==> src/rtl/icache_pkg.sv <==
// Shared types for the instruction cache: word type, frame and address layouts.
// Optional statistics counters are enabled with ICACHE_STATS_EN.
package icache_pkg;

  localparam int unsigned WORD_W         = 32;
  localparam int unsigned ICACHE_NFRAMES = 16;
  localparam int unsigned ICACHE_IDX_W   = $clog2(ICACHE_NFRAMES);
  localparam int unsigned ICACHE_TAG_W   = WORD_W - 2 - ICACHE_IDX_W;

  typedef logic [WORD_W-1:0] word_t;

  typedef struct packed {
    logic [ICACHE_TAG_W-1:0] tag;
    logic [ICACHE_IDX_W-1:0] idx;
    logic [1:0]              bytoff;
  } icachef_t;

  typedef struct packed {
    logic                    valid;
    logic [ICACHE_TAG_W-1:0] tag;
    word_t                   data;
  } icache_frame_t;

endpackage

==> src/rtl/icache_if.sv <==
// Fetch-side and memory-side signals of the instruction cache.
// Counter outputs exist only when ICACHE_STATS_EN is defined.
interface icache_if;
  import icache_pkg::*;

  logic  imemREN;
  word_t imemaddr;
  logic  ihit;
  word_t imemload;
  logic  iREN;
  word_t iaddr;
  logic  iwait;
  word_t iload;
`ifdef ICACHE_STATS_EN
  logic [31:0] hit_count;
  logic [31:0] miss_count;
`endif

  modport slave (
    input  imemREN, imemaddr, iwait, iload,
    output ihit, imemload, iREN, iaddr
`ifdef ICACHE_STATS_EN
    , output hit_count, miss_count
`endif
  );

  modport master (
    output imemREN, imemaddr, iwait, iload,
    input  ihit, imemload, iREN, iaddr
`ifdef ICACHE_STATS_EN
    , input hit_count, miss_count
`endif
  );

endinterface

==> src/rtl/icache_array.sv <==
// Direct-mapped frame storage: one indexed read port, one write port.
// Valid bits clear synchronously on reset; tag/data arrays are not reset.
module icache_array
  import icache_pkg::*;
#(
  parameter  int unsigned NFRAMES = ICACHE_NFRAMES,
  localparam int unsigned IDX_W   = $clog2(NFRAMES),
  localparam int unsigned TAG_W   = WORD_W - 2 - IDX_W
) (
  input  logic             clk,
  input  logic             rst,
  input  logic [IDX_W-1:0] rd_idx,
  output logic             rd_valid,
  output logic [TAG_W-1:0] rd_tag,
  output word_t            rd_data,
  input  logic             wr_en,
  input  logic [IDX_W-1:0] wr_idx,
  input  logic [TAG_W-1:0] wr_tag,
  input  word_t            wr_data
);

  logic [NFRAMES-1:0] valid;
  logic [TAG_W-1:0]   tags [NFRAMES];
  word_t              data [NFRAMES];

  always_ff @(posedge clk) begin
    if (rst) begin
      valid <= '0;
    end else if (wr_en) begin
      valid[wr_idx] <= 1'b1;
    end
  end

  // A write coinciding with reset is dropped so no stale frame can become valid.
  always_ff @(posedge clk) begin
    if (wr_en && !rst) begin
      tags[wr_idx] <= wr_tag;
      data[wr_idx] <= wr_data;
    end
  end

  assign rd_valid = valid[rd_idx];
  assign rd_tag   = tags[rd_idx];
  assign rd_data  = data[rd_idx];

endmodule

==> src/rtl/icache.sv <==
// Direct-mapped, one-word-block instruction cache with same-cycle hit and
// blocking miss fill. Define ICACHE_STATS_EN to add hit/miss counters.
module icache
  import icache_pkg::*;
#(
  parameter int unsigned NFRAMES = ICACHE_NFRAMES
) (
  input  logic    CLK,
  input  logic    RST,
  icache_if.slave bus
);

  localparam int unsigned IDX_W = $clog2(NFRAMES);
  localparam int unsigned TAG_W = WORD_W - 2 - IDX_W;

  localparam logic [0:0] COMPARE = 1'b0;
  localparam logic [0:0] FETCH   = 1'b1;

  logic [0:0]       state;
  logic [0:0]       state_next;
  logic [IDX_W-1:0] idx;
  logic [TAG_W-1:0] tag;
  logic             rd_valid;
  logic [TAG_W-1:0] rd_tag;
  word_t            rd_data;
  logic             wr_en;
  logic             hit;

  assign idx = bus.imemaddr[2 +: IDX_W];
  assign tag = bus.imemaddr[WORD_W-1 -: TAG_W];

  icache_array #(
    .NFRAMES (NFRAMES)
  ) u_array (
    .clk      (CLK),
    .rst      (RST),
    .rd_idx   (idx),
    .rd_valid (rd_valid),
    .rd_tag   (rd_tag),
    .rd_data  (rd_data),
    .wr_en    (wr_en),
    .wr_idx   (idx),
    .wr_tag   (tag),
    .wr_data  (bus.iload)
  );

  always_ff @(posedge CLK) begin
    if (RST) begin
      state <= COMPARE;
    end else begin
      state <= state_next;
    end
  end

  assign hit = bus.imemREN && rd_valid && (rd_tag == tag);

  // Fill always uses the address presented in the completing cycle (redirect-safe).
  always_comb begin
    state_next   = state;
    bus.ihit     = 1'b0;
    bus.imemload = '0;
    bus.iREN     = 1'b0;
    wr_en        = 1'b0;
    case (state)
      COMPARE: begin
        if (hit) begin
          bus.ihit     = 1'b1;
          bus.imemload = rd_data;
        end else if (bus.imemREN) begin
          state_next = FETCH;
        end
      end
      FETCH: begin
        bus.iREN = 1'b1;
        if (!bus.iwait) begin
          wr_en      = 1'b1;
          state_next = COMPARE;
        end
      end
      default: state_next = COMPARE;
    endcase
  end

  assign bus.iaddr = {bus.imemaddr[WORD_W-1:2], 2'b00};

`ifdef ICACHE_STATS_EN
  logic [31:0] hit_count;
  logic [31:0] miss_count;

  always_ff @(posedge CLK) begin
    if (RST) begin
      hit_count  <= '0;
      miss_count <= '0;
    end else begin
      if (bus.ihit) begin
        hit_count <= hit_count + 32'd1;
      end
      if ((state == COMPARE) && (state_next == FETCH)) begin
        miss_count <= miss_count + 32'd1;
      end
    end
  end

  assign bus.hit_count  = hit_count;
  assign bus.miss_count = miss_count;
`endif

endmodule

==> src/flat_wrapper.sv <==
// flat-port wrapper written by rule: the top's interface ports become plain ports
module icache_flat import icache_pkg::*;
#(
  parameter int unsigned NFRAMES = ICACHE_NFRAMES
)
  (CLK, RST, bus_imemREN, bus_imemaddr, bus_iwait, bus_iload, bus_ihit, bus_imemload, bus_iREN, bus_iaddr);
  icache_if bus_i ();
  input  logic CLK;
  input  logic RST;
  input wire logic [$bits(bus_i.imemREN)-1:0] bus_imemREN;
  input wire logic [$bits(bus_i.imemaddr)-1:0] bus_imemaddr;
  input wire logic [$bits(bus_i.iwait)-1:0] bus_iwait;
  input wire logic [$bits(bus_i.iload)-1:0] bus_iload;
  output wire logic [$bits(bus_i.ihit)-1:0] bus_ihit;
  output wire logic [$bits(bus_i.imemload)-1:0] bus_imemload;
  output wire logic [$bits(bus_i.iREN)-1:0] bus_iREN;
  output wire logic [$bits(bus_i.iaddr)-1:0] bus_iaddr;
  assign bus_i.imemREN = bus_imemREN;
  assign bus_i.imemaddr = bus_imemaddr;
  assign bus_i.iwait = bus_iwait;
  assign bus_i.iload = bus_iload;
  assign bus_ihit = bus_i.ihit;
  assign bus_imemload = bus_i.imemload;
  assign bus_iREN = bus_i.iREN;
  assign bus_iaddr = bus_i.iaddr;
  icache #(.NFRAMES(NFRAMES)) u_core (.CLK(CLK), .RST(RST), .bus(bus_i));
endmodule
==> config.mk <==
export PLATFORM = asap7
export DESIGN_NAME = icache_flat
export DESIGN_NICKNAME = d
export VERILOG_FILES = /design/src/rtl/icache_pkg.sv /design/src/rtl/icache_if.sv /design/src/rtl/icache_array.sv /design/src/rtl/icache.sv /design/src/flat_wrapper.sv
export SDC_FILE = /design/constraint.sdc
export NUM_CORES = 1
export LEC_CHECK = 0
export ABC_AREA = 1
export CAP_MARGIN = 10
export CELL_PAD_IN_SITES_DETAIL_PLACEMENT = 0
export CELL_PAD_IN_SITES_GLOBAL_PLACEMENT = 1
export CORE_MARGIN = 1
export CORE_UTILIZATION = 36
export CORNER = TC
export CTS_BUF_LIST = BUFx4_ASAP7_75t_R BUFx8_ASAP7_75t_R
export DETAILED_ROUTE_END_ITERATION = 6
export DONT_BUFFER_PORTS = 1
export GPL_ROUTABILITY_DRIVEN = 0
export GPL_TIMING_DRIVEN = 1
export PLACE_DENSITY = 0.59
export SYNTH_ARGS = -nofsm -noshare
export SYNTH_HDL_FRONTEND = slang
export SYNTH_SLANG_ARGS = --single-unit
==> constraint.sdc <==
# times in ps, capacitances in fF
create_clock -name CLK -period 1050 [get_ports CLK]
set_input_delay 315 -clock CLK [delete_from_list [all_inputs] [get_ports CLK]]
set_output_delay 315 -clock CLK [all_outputs]
set_load 5 [all_outputs]
## Word level (Yosys, flattened, before mapping)

Memories as Yosys holds them, arrays and structs flattened.
Index checks and enable logic that the tools add are counted.

- Bits in registers: 17
- RAM bits: 928
- Input port bits: 68
- Output and inout port bits: 66
- Memories kept: 2

Memory list:

| memory | words | width | rd ports | clocked after Yosys merged registers in | write ports | RTL line | RTL |
|---|---|---|---|---|---|---|---|
| u_core.u_array.data | 16 | 32 | 1 | 0 | 1 | icache_array.sv:24 | `word_t data [NFRAMES];` |
| u_core.u_array.tags | 16 | 26 | 1 | 0 | 1 | icache_array.sv:23 | `logic [TAG_W-1:0] tags [NFRAMES];` |

- $lt $le $gt $ge: 2
- Equal/unequal tests: 1
- Muxes and demuxes: 17
- Bitwise gates (word level): 2
- Reduce and logical (&&, ||, !) cells: 5

Operator list:

| operator | number |
|---|---|
| $mux 32 | 2 |
| $eq 26x26->1 | 1 |
| $or 16x16->16 | 1 |
| $mux 1 | 12 |
| $lt 4x5->1 const B | 1 |
| $bmux 1 s4 | 1 |
| $demux 1 s4 | 1 |
| $ge 4x1->1 const B | 1 |
| $logic_and 1x1->1 | 4 |
| $pmux 1 s2 | 1 |
| $logic_not 1->1 | 1 |
| $not 1->1 | 1 |

## Logic depth before layout (Yosys ltp)

Gate-level depths: netlist of the first run.

- Word-level depth: 6
- Gate-level depth with buffers: 17
- Gate-level depth less buffers: 14

## Hierarchy

Synthesis of the first run repeated with hierarchy kept, for this count alone.

- Cell total of the unflattened synthesis: 5,406
- Area, all modules: 702.333 um^2

By module, submodules not included:

| module | times used | cells an instance | area each (um^2) | seq. area each (um^2) |
|---|---|---|---|---|
| icache_array | 1 | 5,220 | 679.078 | 275.270 |
| icache | 1 | 186 | 23.255 | 0.292 |

## Least setup slack after synthesis of the first run

No wires, ideal clock.

- Path type: input to output
- Start: input port bus_imemaddr[3]
- End: output port bus_imemload[22]
- Arrival time: 629.5 ps
- Data required time: 735.0 ps
- Slack: 105.5 ps
- Stages: 13
- Buffers on the path: 4
- Path through: BUFx6f -> BUFx3 -> BUFx4 -> OAI21x1 -> AOI21x1 -> NOR2x1 -> NAND2x1 -> XNOR2x2 -> NAND2x1 -> NOR2x1 -> NAND3x2 -> BUFx4f -> NOR3x1

- Word-level cells in the longest chain between the ends: 6

Ends and longest elaborated chain:

| element | RTL line | RTL |
|---|---|---|
| from (decl) | flat_wrapper.sv:11 | `input wire logic [$bits(bus_i.imemaddr)-1:0] bus_imemaddr;` |
| parallel branches: the longest is 4 deep, another holds $mem_v2 16x26 | n/a |  |
| $mux 32 * | icache.sv:66 | `if (hit) begin` |
| $mux 32 * | icache.sv:64 | `case (state)` |
| to (decl) | flat_wrapper.sv:15 | `output wire logic [$bits(bus_i.imemload)-1:0] bus_imemload;` |

Mark *: on every way between the ends. The select of a mux whose other input is x is not followed.

## Worst setup path after layout of the first run

- Start: input port bus_imemaddr[2]
- End: output port bus_imemload[2]

Same word-level chain as after synthesis.

==> results of run 1 <==
[registers in the layout, summed over array words and instances (netlist names)]
register and flops:
u_core.u_array.data 512, u_core.u_array.tags 416, u_core.u_array.valid 16, u_core.state 1
[layout by cell type, fill, tap and decap left out, drive strengths merged, types with 21 or more instances in the layout]
| cell type | n |
|---|---|
| NOR2 | 1408 |
| DFFHQN | 945 |
| AO21 | 944 |
| INV | 788 |
| BUF | 374 |
| OAI21 | 258 |
| AO22 | 192 |
| AOI21 | 183 |
| NAND2 | 164 |
| AO221 | 100 |
| NOR3 | 32 |
| OA21 | 29 |
| NAND3 | 21 |
[critical path, delay by kind of cell]
family | cells | cell delay, ps
and+or+nand+nor | 8 | 159
buffers and inverters | 8 | 227
AOI/OAI and AO/OA | 3 | 37
[cell usage after synthesis, types with 14 or more instances]
cell      count  area [µm²]
AOI21x1     183        21.3
OA21x2       29        2.96
AOI221x1     14        2.86
AND3x1       19        1.66
BUFx6f       25        3.65
AO22x1      192        25.2
NOR2x1     1404         123
INVx1       773        33.8
BUFx5        16        1.87
OR2x2        20        1.75
BUFx3        14        1.22
NOR3x1       19        3.05
DFFHQNx1    945         276
BUFx4f       30        3.50
OAI21x1     258        30.1
AO221x1     100        14.6
NAND3x1      20        3.21
NAND2x1     161        14.1
AO21x1      944        82.6
BUFx2       403        29.4
[cells by family after synthesis]
group | after synthesis | synth area share
xor gates and xnor gates | 8 | 0.00187
buffers and inverters | 1276 | 0.111
AOI/OAI and AO/OA | 1728 | 0.264
and+or+nand+nor | 1672 | 0.222
other | 1 | 0.0000638
DFF | 945 | 0.402
[per-stage QoR]
step / hold slack [ps] / std cells / cell area (µm²)
after floorplan: 64.6 / 5631 / 686
after global placement: 66.5 / 5661 / 671
after detailed placement: 66.2 / 5661 / 671
after CTS: 67.0 / 5888 / 711
after global routing: 67.5 / 5925 / 721
final: 66.8 / 5925 / 721
[metal layers]
metal,vias to the layer above,track usage,share of wire
M1,17500,-,-
M2,24600,0.221,0.45
M3,1479,0.182,0.47
M4,260,0.0237,0.066
M5,0,0.0133,0.019
M6,0,0,0
M7,-,0,0
[worst max-delay path by stage]
| stage | startpoint | end | slack [ps] | cells after the start |
|---|---|---|---|---|
| after floorplan | bus_imemaddr[3] | bus_imemload[22] | 105 | 13 |
| after global placement | bus_imemaddr[2] | bus_imemload[30] | -42 | 15 |
| after detailed placement | bus_imemaddr[2] | bus_imemload[30] | -36 | 13 |
| after CTS | bus_imemaddr[2] | bus_imemload[9] | -4 | 17 |
| after global routing | bus_imemaddr[2] | bus_imemload[2] | -94 | 19 |
| final | bus_imemaddr[2] | bus_imemload[2] | -102 | 19 |
[final cells by class]
| class | instances | area (µm²) | share of cell area |
|---|---|---|---|
| clock buffers | 197 | 31.2 | 0.0433 |
| clock inverters | 14 | 1.91 | 0.00265 |
| inverters | 779 | 35.1 | 0.0487 |
| multi-input cells | 3408 | 338 | 0.469 |
| flip-flops and latches | 945 | 276 | 0.382 |
| well taps | 403 | 11.8 | 0.0163 |
| tie cells | 2 | 0.0875 | 0.000121 |
| repair buffers | 177 | 27.1 | 0.0377 |
[where the power goes]
group          internal, W  leakage [nW]  switching [W]
combinational     0.000289           326       0.000250
sequential         0.00133           208       0.000123
clock             0.000568          43.3       0.000403
[repair_timing]
action                                  in CTS  in global routing
endpoints found under the setup margin      33                 33
gates cloned                                 3                  9
setup buffers                               13                 25
resized for setup                           58                 46
pin swaps                                   17                 23
==> reports/summary.txt, run 1 <==
CTS sink count - 945
Register area share after synthesis - 0.402
DP HPWL - 8.63 mm
Core box area - 1890 µm²
Synthesis-to-finish area growth - 5.11%
Vias per cell - 7.40
Kind of critical path - in2out
Netlist cell types - 36
Synthesized area per cell - 0.122 µm²
Failing checks - negative setup slack
Async set-reset flop share out of synthesis - 0
Worst Path Max Fanout - 70
Pre-CTS setup slack - -36.3 ps
Cell depth of the worst flop-to-flop path - 6
Grt ovf - 0
Top_reg_cell synth - DFFHQNx1
Synth Register Bits - 945
Fin crit period - 1152 ps
Fillers - 9,271
Pin count of the biggest net entering global routing - 285
Initial DRT Pass Iterations - 4
Final worst-path setup slack - -102 ps
Final setup fails - 33
Die area - 2080 µm²
Placement Rows - 161
Final Hold Vio Count - 0
CP peak stage delay - 74 ps
Startpoint Class - primary input
IO Count - 134
Period utilization - 1.10
Max-cap violations - 0
Worst hold-check path type - reg2reg
RR Startpoint - u_core.state
DRC errors left - 0
RR Endpoint - u_core.u_array.data[15][7]
Initial Util - 0.362
Cells on Worst Hold Path - 2
RSZ-0062 raised after global routing - yes
Max Buffers Root-to-Sink - 3
Setup Skew - 11.2 ps
Max frequency - 868 MHz
M2 wire length - 7.31 mm
Vias in the first global route - 38,800
Relative slew slack - 0.238
Hold Startpoint - u_core.u_array.valid[15]
Routed WL - 16.4 mm
Hold Path End - u_core.u_array.valid[15]
Synthesized cell area - 686 µm²
Cells after synthesis - 5,630
Final Util - 0.381
Routed M4 length - 1.08 mm
Pwr Total - 0.00297 W
YS warnings - 1
First-pass GRT wire length - 23.4 mm
TritonCTS clock tree - done
Arrival time at the worst endpoint - 837 ps
Final setup TNS - -3221 ps
Drt wl/cell - 2.76 µm
Die height - 45.7 µm
Slew Viols, Final - 0
Reg2Reg Setup Slack - 580 ps
CP Data Required Time - 735 ps
Layout cell share with drive strength beyond 1 - 0.0949
CP max stage cell - BUFx24
Initial drt markers - 803
Status - finished, violations left
Number of CTS-inserted buffers - 120
CP endpoint kind - output port
Via Count - 43,800
Worst Max-Slew Pin Slew - 244 ps
CTS HTree Levels - 3
Root Buffer - BUFx8
Ordered cell list for the critical path - BUFx24 > BUFx12f > BUFx24 > BUFx6f > NOR2x2 > OAI21x1 > INVx1 > OAI21x1 > NAND2x1 > OAI21x1 > NAND2x1 > NOR2x1 > NAND2x1 > NOR2x1 > NAND2x2 > BUFx6f > BUFx12f > BUFx6f > NOR3x2
Worst skew pair latency - 108 ps
# nets final - 5,501
LEAKAGE - 578 nW
Worst-path clk slew - 15 ps
Pwr Density - 4120 nW/µm²
Port bufs - 0
Peak VDD IR - 1800 µV
ANT cells - 0
Die X - 45.7 µm
Hold buffers post-CTS - 0
GRT Resource Usage Total - 0.0905
Post-DRT Antenna Nets - 0
Routed wl M3 - 7.68 mm
(Power assumes the default switching activity.)
==> inputs of run 2 (changes only) <==
==> constraint.sdc (replaced) <==
# times in ps, capacitances in fF
create_clock -name CLK -period 1050 [get_ports CLK]
set_input_delay 52.5 -clock CLK [delete_from_list [all_inputs] [get_ports CLK]]
set_output_delay 52.5 -clock CLK [all_outputs]
set_load 5 [all_outputs]
==> run 2 against run 1 <==
Net effect: the flow finishes with violations (max-slew violations); first-iteration DRC count down 2.5%; maximum frequency up 18%; setup slack better by 180 ps; total power up 0.25%; critical path type unchanged.
==> reports/summary.txt, run 2 (same netlist as run 1, synthesis figures left out) <==
Worst hold-check path type - in2reg
IO Count - 134 (unchanged)
Root Buffer - BUFx8
FF+latch area - 276 µm² (unchanged)
Post-DRT Antenna Nets - 0 (unchanged)
Status - finished, violations left
Layout cell share with drive strength beyond 1 - 0.110 (+0.0151)
Largest Register - u_core.u_array.data
Relative slew slack - -0.182 (-0.420)
Initial drt markers - 783 (-2.5%)
RSZ-0062 raised after global routing - no
Commonest cells after routing, fill and taps aside - NOR2x1, DFFHQNx1, AO21x1
CTS HTree Levels - 3 (unchanged)
Post-place instance area - 663 µm² (-1.2%)
CTS sink count - 945 (unchanged)
Slew Viols, Final - 60 (+60)
Max-cap violations - 0 (unchanged)
Pwr Density - 4150 nW/µm² (+0.88%)
Worst-path clk slew - 15 ps (about the same)
Grt ovf - 0 (unchanged)
GRT Resource Usage Total - 0.0933 (+0.00284)
Fin crit period - 974 ps (-178 ps)
Setup Skew - 9.58 ps (-1.60 ps)
Largest regs - u_core.u_array.data: 512 flops, u_core.u_array.tags: 416 flops, u_core.u_array.valid: 16 flops
Via Count - 44,400 (+1.2%)
Multi-input gate area - 334 µm² (-1.2%)
Pin count of the biggest net entering global routing - 285 (unchanged)
Final setup fails - 0 (-100%)
Startpoint Class - primary input
Peak VDD IR - 1780 µV (-1.6%)
# nets final - 5,649 (+2.7%)
First-pass GRT wire length - 24.1 mm (+2.8%)
Failing checks - max-slew violations
Worst Path Max Fanout - 115 (+64%)
Die area - 2080 µm² (unchanged)
Final hold slack - 15.9 ps (-50.9 ps)
Fillers - 9,228 (-0.46%)
Worst Max-Slew Pin Slew - 378 ps (+134 ps)
Vias per cell - 7.31 (-1.2%)
DRC errors left - 0 (unchanged)
TritonCTS clock tree - done
Max Buffers Root-to-Sink - 3 (unchanged)
Placement Rows - 161 (unchanged)
Die X - 45.7 µm (unchanged)
CP endpoint kind - output port
Most common cell after layout, fill and taps aside - NOR2x1
Core box area - 1890 µm² (unchanged)
Cell depth of the worst flop-to-flop path - 7 (+1)
Period utilization - 0.928 (-0.170)
Initial DRT Pass Iterations - 5 (+1)
Vias in the first global route - 39,600 (+2.0%)
ANT cells - 0 (unchanged)
Final Hold Vio Count - 0 (unchanged)
Drt wl/cell - 2.72 µm (-1.5%)
Max reg flops - 512 (unchanged)
Design area - 717 µm² (-0.62%)
CP Data Required Time - 998 ps (+263 ps)
Kind of critical path - in2out
Number of CTS-inserted buffers - 119 (-0.83%)
Cells on Worst Hold Path - 3 (+1)
Max frequency - 1030 MHz (+18%)
DP HPWL - 8.08 mm (-6.5%)
Synthesis-to-finish area growth - 4.45%
Routed WL - 16.5 mm (+0.89%)
Final setup TNS - 0 ps (+3221 ps)
Arrival time at the worst endpoint - 922 ps (+85 ps)
Final Util - 0.378 (-0.00237)
LEAKAGE - 560 nW (-3.1%)
Die height - 45.7 µm (unchanged)
Port bufs - 0 (unchanged)
Worst skew pair latency - 106 ps (-3 ps)
Initial Util - 0.362 (unchanged)
## run 2: changes by cell type in the layout (fill, tap and decap cells not counted), sizes merged
cell     delta
BUF       +146
INV         -2
CKINVDC     -1
## run 2: final timing paths
kind	start	endpoint	slack [ps]
max	bus_imemaddr[2]	bus_imemload[30]	76
min	bus_imemaddr[24]	u_core.u_array.tags[11][18]	16
max reg2reg	u_core.state	u_core.u_array.tags[8][2]	543
min reg2reg	u_core.u_array.valid[15]	u_core.u_array.valid[15]	67
## run 2: timing repair
| action | 4_1_cts | 5_1_grt |
|---|---|---|
| hold endpoints to repair | 945 | 0 |
| gates resized for setup | 0 | 9 |
| setup buffers | 0 | 0 |
| hold buffers | 261 | 0 |
| endpoints found under the setup margin | 0 | 25 |
## run 2: power breakdown
part           internal, W  leakage (nW)  switching (W)  total (W)
combinational     0.000297           309       0.000266   0.000563
clock             0.000557          42.2       0.000398   0.000955
sequential         0.00133           208       0.000122    0.00146
total              0.00219           560       0.000786    0.00298
## run 2: final cells by class
type,instances,share of cell area
clock buffers,195,0.0428
clock inverters,10,0.00216
inverters,779,0.0486
multi-input cells,3408,0.467
flip-flops and latches,945,0.385
well taps,403,0.0164
tie cells,2,0.000122
repair buffers,325,0.0384
repair inverters,1,0.000163
## run 2: routing by layer
layer,global-route usage,wire length [µm]
M2,0.238,7670
M3,0.185,7670
M4,0.0183,894
M5,0.0128,281
M6,0,0
M7,0,0
## run 2: critical path, stage by stage
cell	delay, ps
BUFx24	58
BUFx24	68
CKINVDCx20	51
BUFx3	72
NOR2x1	23
OAI21x1	17
AOI21x1	22
NOR2x1	19
NAND3x1	21
NAND2x1	18
NOR2x1	15
NAND2x1	16
NOR2x1	19
NAND2x2	57
BUFx3	86
NOR3x1	56
## run 2: through the flow
stage | worst slack, ps | cells | power [W]
after floorplan | 630 | 5631 | 0.00199
after global placement | 259 | 5597 | 0.00199
after detailed placement | 273 | 5597 | 0.00199
after CTS | 258 | 6063 | 0.00298
after global routing | 44.5 | 6068 | 0.00307
final | 75.5 | 6068 | 0.00298
